[src/rtl/datapath_pkg.sv]
// Shared definitions for the single-bus CPU datapath: ALU opcodes and bus-source priority.
package datapath_pkg;

   typedef enum logic [4:0] {
      OP_AND  = 5'b00011,
      OP_OR   = 5'b00100,
      OP_ADD  = 5'b00101,
      OP_SUB  = 5'b00110,
      OP_SHR  = 5'b00111,
      OP_SHRA = 5'b01000,
      OP_SHL  = 5'b01001,
      OP_ROR  = 5'b01010,
      OP_ROL  = 5'b01011,
      OP_MUL  = 5'b01100,
      OP_DIV  = 5'b01101,
      OP_NEG  = 5'b01110,
      OP_NOT  = 5'b01111
   } alu_op_e;

   // Declaration order is the bus priority order, highest first.
   typedef enum logic [3:0] {
      SRC_NONE,
      SRC_MDR,
      SRC_PC,
      SRC_ZHI,
      SRC_ZLO,
      SRC_HI,
      SRC_LO,
      SRC_C,
      SRC_REG
   } bus_src_e;

   function automatic bus_src_e bus_pick(
      input logic        mdr_out,
      input logic        pc_out,
      input logic        zhi_out,
      input logic        zlo_out,
      input logic        hi_out,
      input logic        lo_out,
      input logic        c_out,
      input logic [15:0] r_out
   );
      if (mdr_out)       return SRC_MDR;
      else if (pc_out)   return SRC_PC;
      else if (zhi_out)  return SRC_ZHI;
      else if (zlo_out)  return SRC_ZLO;
      else if (hi_out)   return SRC_HI;
      else if (lo_out)   return SRC_LO;
      else if (c_out)    return SRC_C;
      else if (|r_out)   return SRC_REG;
      else               return SRC_NONE;
   endfunction

   // Lowest-numbered asserted register drive wins.
   function automatic logic [3:0] lowest_set(input logic [15:0] v);
      logic [3:0] idx;
      idx = '0;
      for (int unsigned i = 16; i > 0; i--) begin
         if (v[i-1]) idx = 4'(i - 1);
      end
      return idx;
   endfunction

endpackage

[src/rtl/datapath_alu.sv]
// Combinational 64-bit-result ALU: A = Y latch, B = bus.
// MUL/DIV exist only when DATAPATH_MULDIV_EN is defined.
module datapath_alu
   import datapath_pkg::*;
(
   input  logic [31:0] A,
   input  logic [31:0] B,
   input  logic [4:0]  opcode,
   output logic [63:0] result
);

   logic [4:0]  shamt;
   logic [31:0] ror_v;
   logic [31:0] rol_v;
   logic [31:0] sra_v;

   assign shamt = B[4:0];
   // Shifting a 32-bit value by 32 yields 0, so shamt == 0 degenerates cleanly.
   assign ror_v = (A >> shamt) | (A << (6'd32 - {1'b0, shamt}));
   assign rol_v = (A << shamt) | (A >> (6'd32 - {1'b0, shamt}));
   assign sra_v = $unsigned($signed(A) >>> shamt);

`ifdef DATAPATH_MULDIV_EN
   logic signed [63:0] prod;
   logic [31:0]        quo;
   logic [31:0]        rem;

   assign prod = $signed(A) * $signed(B);

   always_comb begin
      quo = '0;
      rem = '0;
      if (B == '0) begin
         quo = '1;
         rem = A;
      end else if (A == 32'h8000_0000 && B == '1) begin
         // Most-negative / -1 wraps to itself with zero remainder.
         quo = A;
         rem = '0;
      end else begin
         quo = $unsigned($signed(A) / $signed(B));
         rem = $unsigned($signed(A) % $signed(B));
      end
   end
`endif

   always_comb begin
      result = '0;
      case (alu_op_e'(opcode))
         OP_AND:  result = {32'h0, A & B};
         OP_OR:   result = {32'h0, A | B};
         OP_ADD:  result = {32'h0, A + B};
         OP_SUB:  result = {32'h0, A - B};
         OP_SHR:  result = {32'h0, A >> shamt};
         OP_SHRA: result = {32'h0, sra_v};
         OP_SHL:  result = {32'h0, A << shamt};
         OP_ROR:  result = {32'h0, ror_v};
         OP_ROL:  result = {32'h0, rol_v};
         OP_NEG:  result = {32'h0, 32'h0 - B};
         OP_NOT:  result = {32'h0, ~B};
`ifdef DATAPATH_MULDIV_EN
         OP_MUL:  result = prod;
         OP_DIV:  result = {rem, quo};
`endif
         default: result = '0;
      endcase
   end

endmodule

[src/rtl/datapath.sv]
// Single-bus 32-bit CPU datapath: R0-R15, PC, IR, MAR, MDR, HI, LO, Y, Z on one shared bus.
// Optional MUL/DIV in the ALU is enabled by DATAPATH_MULDIV_EN.
module datapath
   import datapath_pkg::*;
(
   input  logic        Clock,
   input  logic        clear,
   input  logic [31:0] Mdatain,
   input  logic        Read,
   input  logic        IncPC,
   input  logic [15:0] Rin,
   input  logic [15:0] Rout,
   input  logic        PCin,
   input  logic        IRin,
   input  logic        Zin,
   input  logic        MDRin,
   input  logic        MARin,
   input  logic        Yin,
   input  logic        HIin,
   input  logic        LOin,
   input  logic        PCout,
   input  logic        Zhighout,
   input  logic        Zlowout,
   input  logic        HIout,
   input  logic        LOout,
   input  logic        MDRout,
   input  logic        Cout,
   input  logic [4:0]  opcode,
   output logic [31:0] BusMuxOut
);

   logic [31:0] r_q [16];
   logic [31:0] pc_q, ir_q, mar_q, mdr_q, hi_q, lo_q, y_q;
   logic [63:0] z_q;

   logic [31:0] pc_d, mdr_d;
   logic [63:0] z_d;
   logic [31:0] bus;
   logic [31:0] c_sext;
   bus_src_e    src;
   logic [3:0]  reg_idx;

   assign src     = bus_pick(MDRout, PCout, Zhighout, Zlowout, HIout, LOout, Cout, Rout);
   assign reg_idx = lowest_set(Rout);
   assign c_sext  = {{13{ir_q[18]}}, ir_q[18:0]};

   always_comb begin
      bus = '0;
      case (src)
         SRC_MDR:  bus = mdr_q;
         SRC_PC:   bus = pc_q;
         SRC_ZHI:  bus = z_q[63:32];
         SRC_ZLO:  bus = z_q[31:0];
         SRC_HI:   bus = hi_q;
         SRC_LO:   bus = lo_q;
         SRC_C:    bus = c_sext;
         SRC_REG:  bus = r_q[reg_idx];
         default:  bus = '0;
      endcase
   end

   assign BusMuxOut = bus;

   datapath_alu u_alu (
      .A      (y_q),
      .B      (bus),
      .opcode (opcode),
      .result (z_d)
   );

   assign pc_d  = IncPC ? pc_q + 32'd1 : bus;
   assign mdr_d = Read ? Mdatain : bus;

   always_ff @(posedge Clock) begin
      if (clear) begin
         for (int unsigned i = 0; i < 16; i++) r_q[i] <= '0;
         pc_q  <= '0;
         ir_q  <= '0;
         mar_q <= '0;
         mdr_q <= '0;
         hi_q  <= '0;
         lo_q  <= '0;
         y_q   <= '0;
         z_q   <= '0;
      end else begin
         for (int unsigned i = 0; i < 16; i++) begin
            if (Rin[i]) r_q[i] <= bus;
         end
         if (PCin)  pc_q  <= pc_d;
         if (IRin)  ir_q  <= bus;
         if (MARin) mar_q <= bus;
         if (MDRin) mdr_q <= mdr_d;
         if (HIin)  hi_q  <= bus;
         if (LOin)  lo_q  <= bus;
         if (Yin)   y_q   <= bus;
         if (Zin)   z_q   <= z_d;
      end
   end

   // MAR and the IR opcode field are consumed by the memory interface and control unit outside this block.
   logic unused_state;
   assign unused_state = ^{mar_q, ir_q[31:19]};

endmodule

[config.mk]
export PLATFORM = asap7
export DESIGN_NAME = datapath
export DESIGN_NICKNAME = d
export VERILOG_FILES = /design/src/rtl/datapath_pkg.sv /design/src/rtl/datapath_alu.sv /design/src/rtl/datapath.sv
export SDC_FILE = /design/constraint.sdc
export NUM_CORES = 2
export LEC_CHECK = 0
export ABC_AREA = 1
export BUFFER_PORTS_ARGS = -buffer_cell BUFx2_ASAP7_75t_R
export CAP_MARGIN = 20
export CORE_MARGIN = 2
export CORE_UTILIZATION = 65
export CORNER = BC
export CTS_BUF_LIST = BUFx8_ASAP7_75t_R
export DETAILED_ROUTE_END_ITERATION = 7
export GPL_TIMING_DRIVEN = 0
export MAX_ROUTING_LAYER = M5
export PLACE_DENSITY = 0.84
export SETUP_SLACK_MARGIN = 2.0
export SLEW_MARGIN = 10
export SYNTH_ARGS = -nofsm -noshare
export SYNTH_HDL_FRONTEND = slang
export SYNTH_HIERARCHICAL = 1
export SYNTH_MINIMUM_KEEP_SIZE = 0
export SYNTH_SLANG_ARGS = --single-unit
[constraint.sdc]
# times in ps, capacitances in fF
create_clock -name Clock -period 2000 [get_ports Clock]
set_clock_uncertainty 20 [all_clocks]
set_input_delay 400 -clock Clock [delete_from_list [all_inputs] [get_ports Clock]]
set_output_delay 400 -clock Clock [all_outputs]
set_load 0.5 [all_outputs]
## Word level (Yosys, flattened, before mapping)

Memories as Yosys holds them, arrays and structs flattened.
Cells that the tools add are included.

- Add/sub/neg operators: 5
- Multiply operators: 0
- Div/mod/pow operators: 0
- Magnitude comparators: 0
- Equal/unequal tests: 19
- Shifts and indexed selects: 5
- Mux-type cells: 94
- Bitwise logic cells: 21
- Reductions and logical operators: 1

Operators with widths:

| operator | number |
|---|---|
| $mux 32 | 18 |
| $pmux 32 s11 | 1 |
| $pmux 32 s8 | 1 |
| $mux 4 | 24 |
| $or 32x32->32 | 3 |
| $mux 1 | 50 |
| $add 32x1->32 const B | 1 |
| $add 32x32->32 | 1 |
| $and 32x32->32 | 1 |
| $not 32->32 | 1 |
| $shl 32x5->32 | 1 |
| $shl 32x6->32 | 1 |
| $shr 32x5->32 | 1 |
| $shr 32x6->32 | 1 |
| $sshr 32x5->32 | 1 |
| $sub 1x32->32 const A | 1 |
| $sub 32x32->32 | 1 |
| $eq 5x4->1 const B | 6 |
| $eq 5x3->1 const B | 4 |
| $eq 4x3->1 const B | 4 |
| $or 1x1->1 | 16 |
| $reduce_or 16->1 | 1 |
| $eq 4x2->1 const B | 2 |
| $sub 6x5->6 const A | 1 |
| other kinds (3) | 3 |

- Flip-flop bits (word level): 243
- Bits in latches: 0
- Bits in writable memories: 512
- ROM bits: 0
- Logic and storage cells: 153
- Memories: 1

Memory list:

| memory | words | bits a word | read ports | clocked after memory_dff | wr ports | line | RTL |
|---|---|---|---|---|---|---|---|
| r_q | 16 | 32 | 1 | 0 | 16 | datapath.sv:32 | `logic [31:0] r_q [16];` |

## Longest topological paths before layout

An unclocked memory read counts as a cell.

- Depth in word-level cells: 22
- Mapped depth: 35
- Gate-level depth less buffers: 30

## Cells and area by module

The synthesis kept the hierarchy.

Modules (own cells, without submodules):

| module | instances | cells each | area each (sq um) | sequential area each (sq um) |
|---|---|---|---|---|
| datapath | 1 | 4439 | 564.698 | 220.158 |
| datapath_alu | 1 | 2642 | 255.150 | 0.000 |

## Worst setup path after synthesis

Ideal clock, no wire load.

- Path kind: input-to-output
- Start: input port Rout[15]
- End: output port BusMuxOut[15]
- Arrival: 651.3 ps
- Required time: 1580.0 ps
- Slack: 928.7 ps
- Stages on the path: 18
- Buffers on the path: 4
- Cells stage by stage: INVx1 > OAI21x1 > AOI21x1 > OAI21x1 > AOI21x1 > OAI21x1 > AOI21x1 > OAI21x1 > BUFx4f > NAND2x2 > BUFx3 > BUFx2 > OA21x2 > OAI21x1 > NAND2x1 > AOI21x1 > OAI21x1 > BUFx2

- Cells in the longest elaborated chain, start to end: 18
- Elaborated cells between the ends (all ways): 35

Ends and longest elaborated chain:

| what | line | RTL |
|---|---|---|
| start, declared | datapath.sv:12 | `input logic [15:0] Rout,` |
| $mux 4 (16 in series) | datapath_pkg.sv:59 | `if (v[i-1]) idx = 4'(i - 1);` |
| $mem_v2 16x32 | - |  |
| $pmux 32 s8 (*) | datapath.sv:49 | `case (src)` |
| end, declared | datapath.sv:29 | `output logic [31:0] BusMuxOut` |

Every way passes the cells marked *; elsewhere a longest branch is shown, timed or not.

## Final worst setup path

- Start: input port Rout[15]
- End: output port BusMuxOut[31]

Same word-level chain as after synthesis.

==> out/metrics.cfg <==
[timing]
setup_slack_ps = 789.5
whs_ps = 16.32
fin_setup_tns_ps = 0
min_period_over_period = 0.6052
worst_pin_slew_ps = 186.7
slew_headroom = 0.4166
rsz0062_at_grt = no
hold_violations = 0
period_minus_slack_ps = 1210
fmaxAchievable_mhz = 826.1
setup-violations-final = 0
drv_slew = 0

[cts]
cts_setup_buffers = 0
cts.clk_slew.worst_paths_ps = 14
ctsResizeCount = 0
postCtsHoldBufs = 0
cts-root-buf = BUFx8
clk_path_buf_depth = 3
cts_made_buffers = 82
htree_levels = 3
clock_latency_ps = 76
cts_tree = done
cts.sinks = 755

[pwr]
p_leak_nw = 543.9
finalPower_w = 0.001648
seq_power_share = 0.379
power_density_nw_per_um2 = 1919
vdd_ir_drop_max_mv = 0.7083
switchingPower_w = 0.0006168
switching_share = 0.3743
p_int_w = 0.001031
clockPowerShare = 0.269
combPwrFrac = 0.352

[drt]
finalWirelength_mm = 26.58
drc = 0
routed_via_density = 8.886
route.detailed.wl_per_inst_um = 3.453
wl_m3_mm = 12.52
drt-initial-drc-count = 1400
m2_length_mm = 7.483
firstDrtPassIters = 6
via_count = 68390
antenna_left = 0
route.m4.wl_mm = 4.759

[floorplanning]
die-area_um2 = 1561
fp.dieH_um = 39.51
start_util = 0.6594
die_x_um = 39.51
num_rows = 130
io_pins = 120
coreArea_um2 = 1243

[global_routing]
grt_pass1_vias = 58770
grtUsageTotal = 0.2553
grt_pass1_wl_mm = 37.31
grt_max_degree = 17
overflow = 0

[placement]
hpwl_mm = 21.01
dpl_cell_area_um2 = 838.7
dp_slack_ps = 807.8
gp_routability_congestion = 0.9138
io_buffers = 110

[setup_path]
crit_arrival_ps = 790
crit_top_cell = BUFx2
required_ps = 1580
timing.critical_path.from = Rout[15]
r2r-end = z_q[26]
cp.depth = 16
critPathMaxStageDelay_ps = 44
endpoint = BusMuxOut[31]
crit_family = buffers and inverters
reg2reg_slack_ps = 1448
worstRegToRegCells = 19
start_kind = input port
end_kind = output port
critPathMaxFanout = 15
r2r-start = pc_q[4]
crit_slowest_cell = BUFx2
cp_num_buf_inv = 6
cp_cell_sequence = BUFx2 > INVx1 > NAND2x1 > AO21x1 > AO21x1 > AO21x2 > NAND2x2 > BUFx2 > BUFx2 > OA21x2 > AOI21x1 > NAND2x1 > AOI21x1 > OAI21x1 > BUFx2 > BUFx2
crit_type = input port to output port

[synthesis]
ys_warn_count = 33
synthFlopType = DFFHQNx1
synth_cell_types = 51
yosysTopAreaCell = DFFHQNx1
async_reset_ff_frac = 0
synth.most_common_cell = INVx1
ys_ff_latch = 755
synth_top_area_share = 0.2685
ys_top_cells_by_count = INVx1, NAND2x1, OAI21x1, DFFHQNx1, AOI21x1
syn-cell-area_um2 = 819.8
synth_area_leaders = DFFHQNx1, OAI21x1, NAND2x1
ys_seq_area_frac = 0.2685
avgSynthCellArea_um2 = 0.1158
syn_inst = 7081

[layout]
fin_nets = 7396
drive_above_1_share = 0.2380
postLayoutCellArea_um2 = 858.7
syn_to_final_growth_pct = 4.738
diodes = 0

[run]
cap_violations = 0

[outcome]
status = finished, final reports clean

[hold_path]
hp-class = flip-flop to flip-flop

[worst min path at each step]
stage                     from          to  depth (start not counted)
floorplan           r_q[8][11]  r_q[8][11]                          1
global placement    r_q[8][11]  r_q[8][11]                          1
detailed placement  r_q[8][11]  r_q[8][11]                          1
CTS                 r_q[8][11]  r_q[8][11]                          1
global route        r_q[8][11]  r_q[8][11]                          1
finish              r_q[8][11]  r_q[8][11]                          1
[final cells by class]
type / instances / area (um2)
well taps: 326 / 9.506
clock buffers: 100 / 17.50
flip-flops and latches: 755 / 220.2
fillers: 6594 / 384.7
repair buffers: 110 / 8.019
tie cells: 32 / 1.400
multi-input cells: 4810 / 515.6
inverters: 976 / 43.20
plain buffers: 539 / 40.82
clock inverters: 48 / 2.464
[kinds of logic after synthesis]
group                      Yosys count  synth area share
and+or+nand+nor                   1923            0.2220
AOI/OAI and AO/OA                 2795            0.3889
xor gates and xnor gates            87           0.01704
adders and majority gates            5         0.0009781
DFF                                755            0.2685
other                                1        0.00005335
buffers and inverters             1515            0.1025
[state kept, by name, summed over array words and instances, names as in the netlist]
| signal | count |
|---|---|
| ir_q | 19 |
| pc_q | 32 |
| hi_q | 32 |
| lo_q | 32 |
| r_q | 512 |
| mdr_q | 32 |
| y_q | 32 |
| z_q | 64 |
[layer usage]
metal / global-route usage / part of all wire / vias to the layer above
M1: - / - / 23800
M2: 0.4127 / 0.28 / 36530
M3: 0.3971 / 0.47 / 7037
M4: 0.06879 / 0.18 / 1022
M5: 0.07995 / 0.068 / 0
M6: - / 0 / 0
M7: - / 0 / -
[power by group through the flow]
stage,registers [W],clock network [W],logic [W]
final,0.000625,0.000443,0.000580
after global routing,0.000626,0.000455,0.000590
after CTS,0.000625,0.000437,0.000566
after detailed placement,0.000642,0,0.000565
after global placement,0.000642,0,0.000560
after floorplan,0.000640,0,0.000470
[per-stage QoR]
| step | instances | util |
|---|---|---|
| final | 7696 | 0.6906 |
| after detailed placement | 7548 | 0.6746 |
| after floorplan | 7112 | - |
| after global placement | 7548 | 0.6746 |
| after global routing | 7696 | 0.6906 |
| after CTS | 7696 | 0.6906 |
[cells in the final DEF (no fill, tap or decap), types with 83 or more instances in the layout]
cell type / Yosys / routed
NAND2x1: 923 / 923
OA21x2: 535 / 535
AND2x2: 202 / 202
INVx1: 953 / 987
BUFx8: 0 / 100
NOR2x1: 444 / 444
NAND3x1: 118 / 118
DFFHQNx1: 755 / 755
AO22x1: 243 / 243
BUFx2: 484 / 594
OAI21x1: 872 / 872
AOI21x1: 617 / 617
AND3x1: 83 / 83
OAI22x1: 89 / 89
AO21x1: 312 / 312
(Power assumes the default switching activity.)
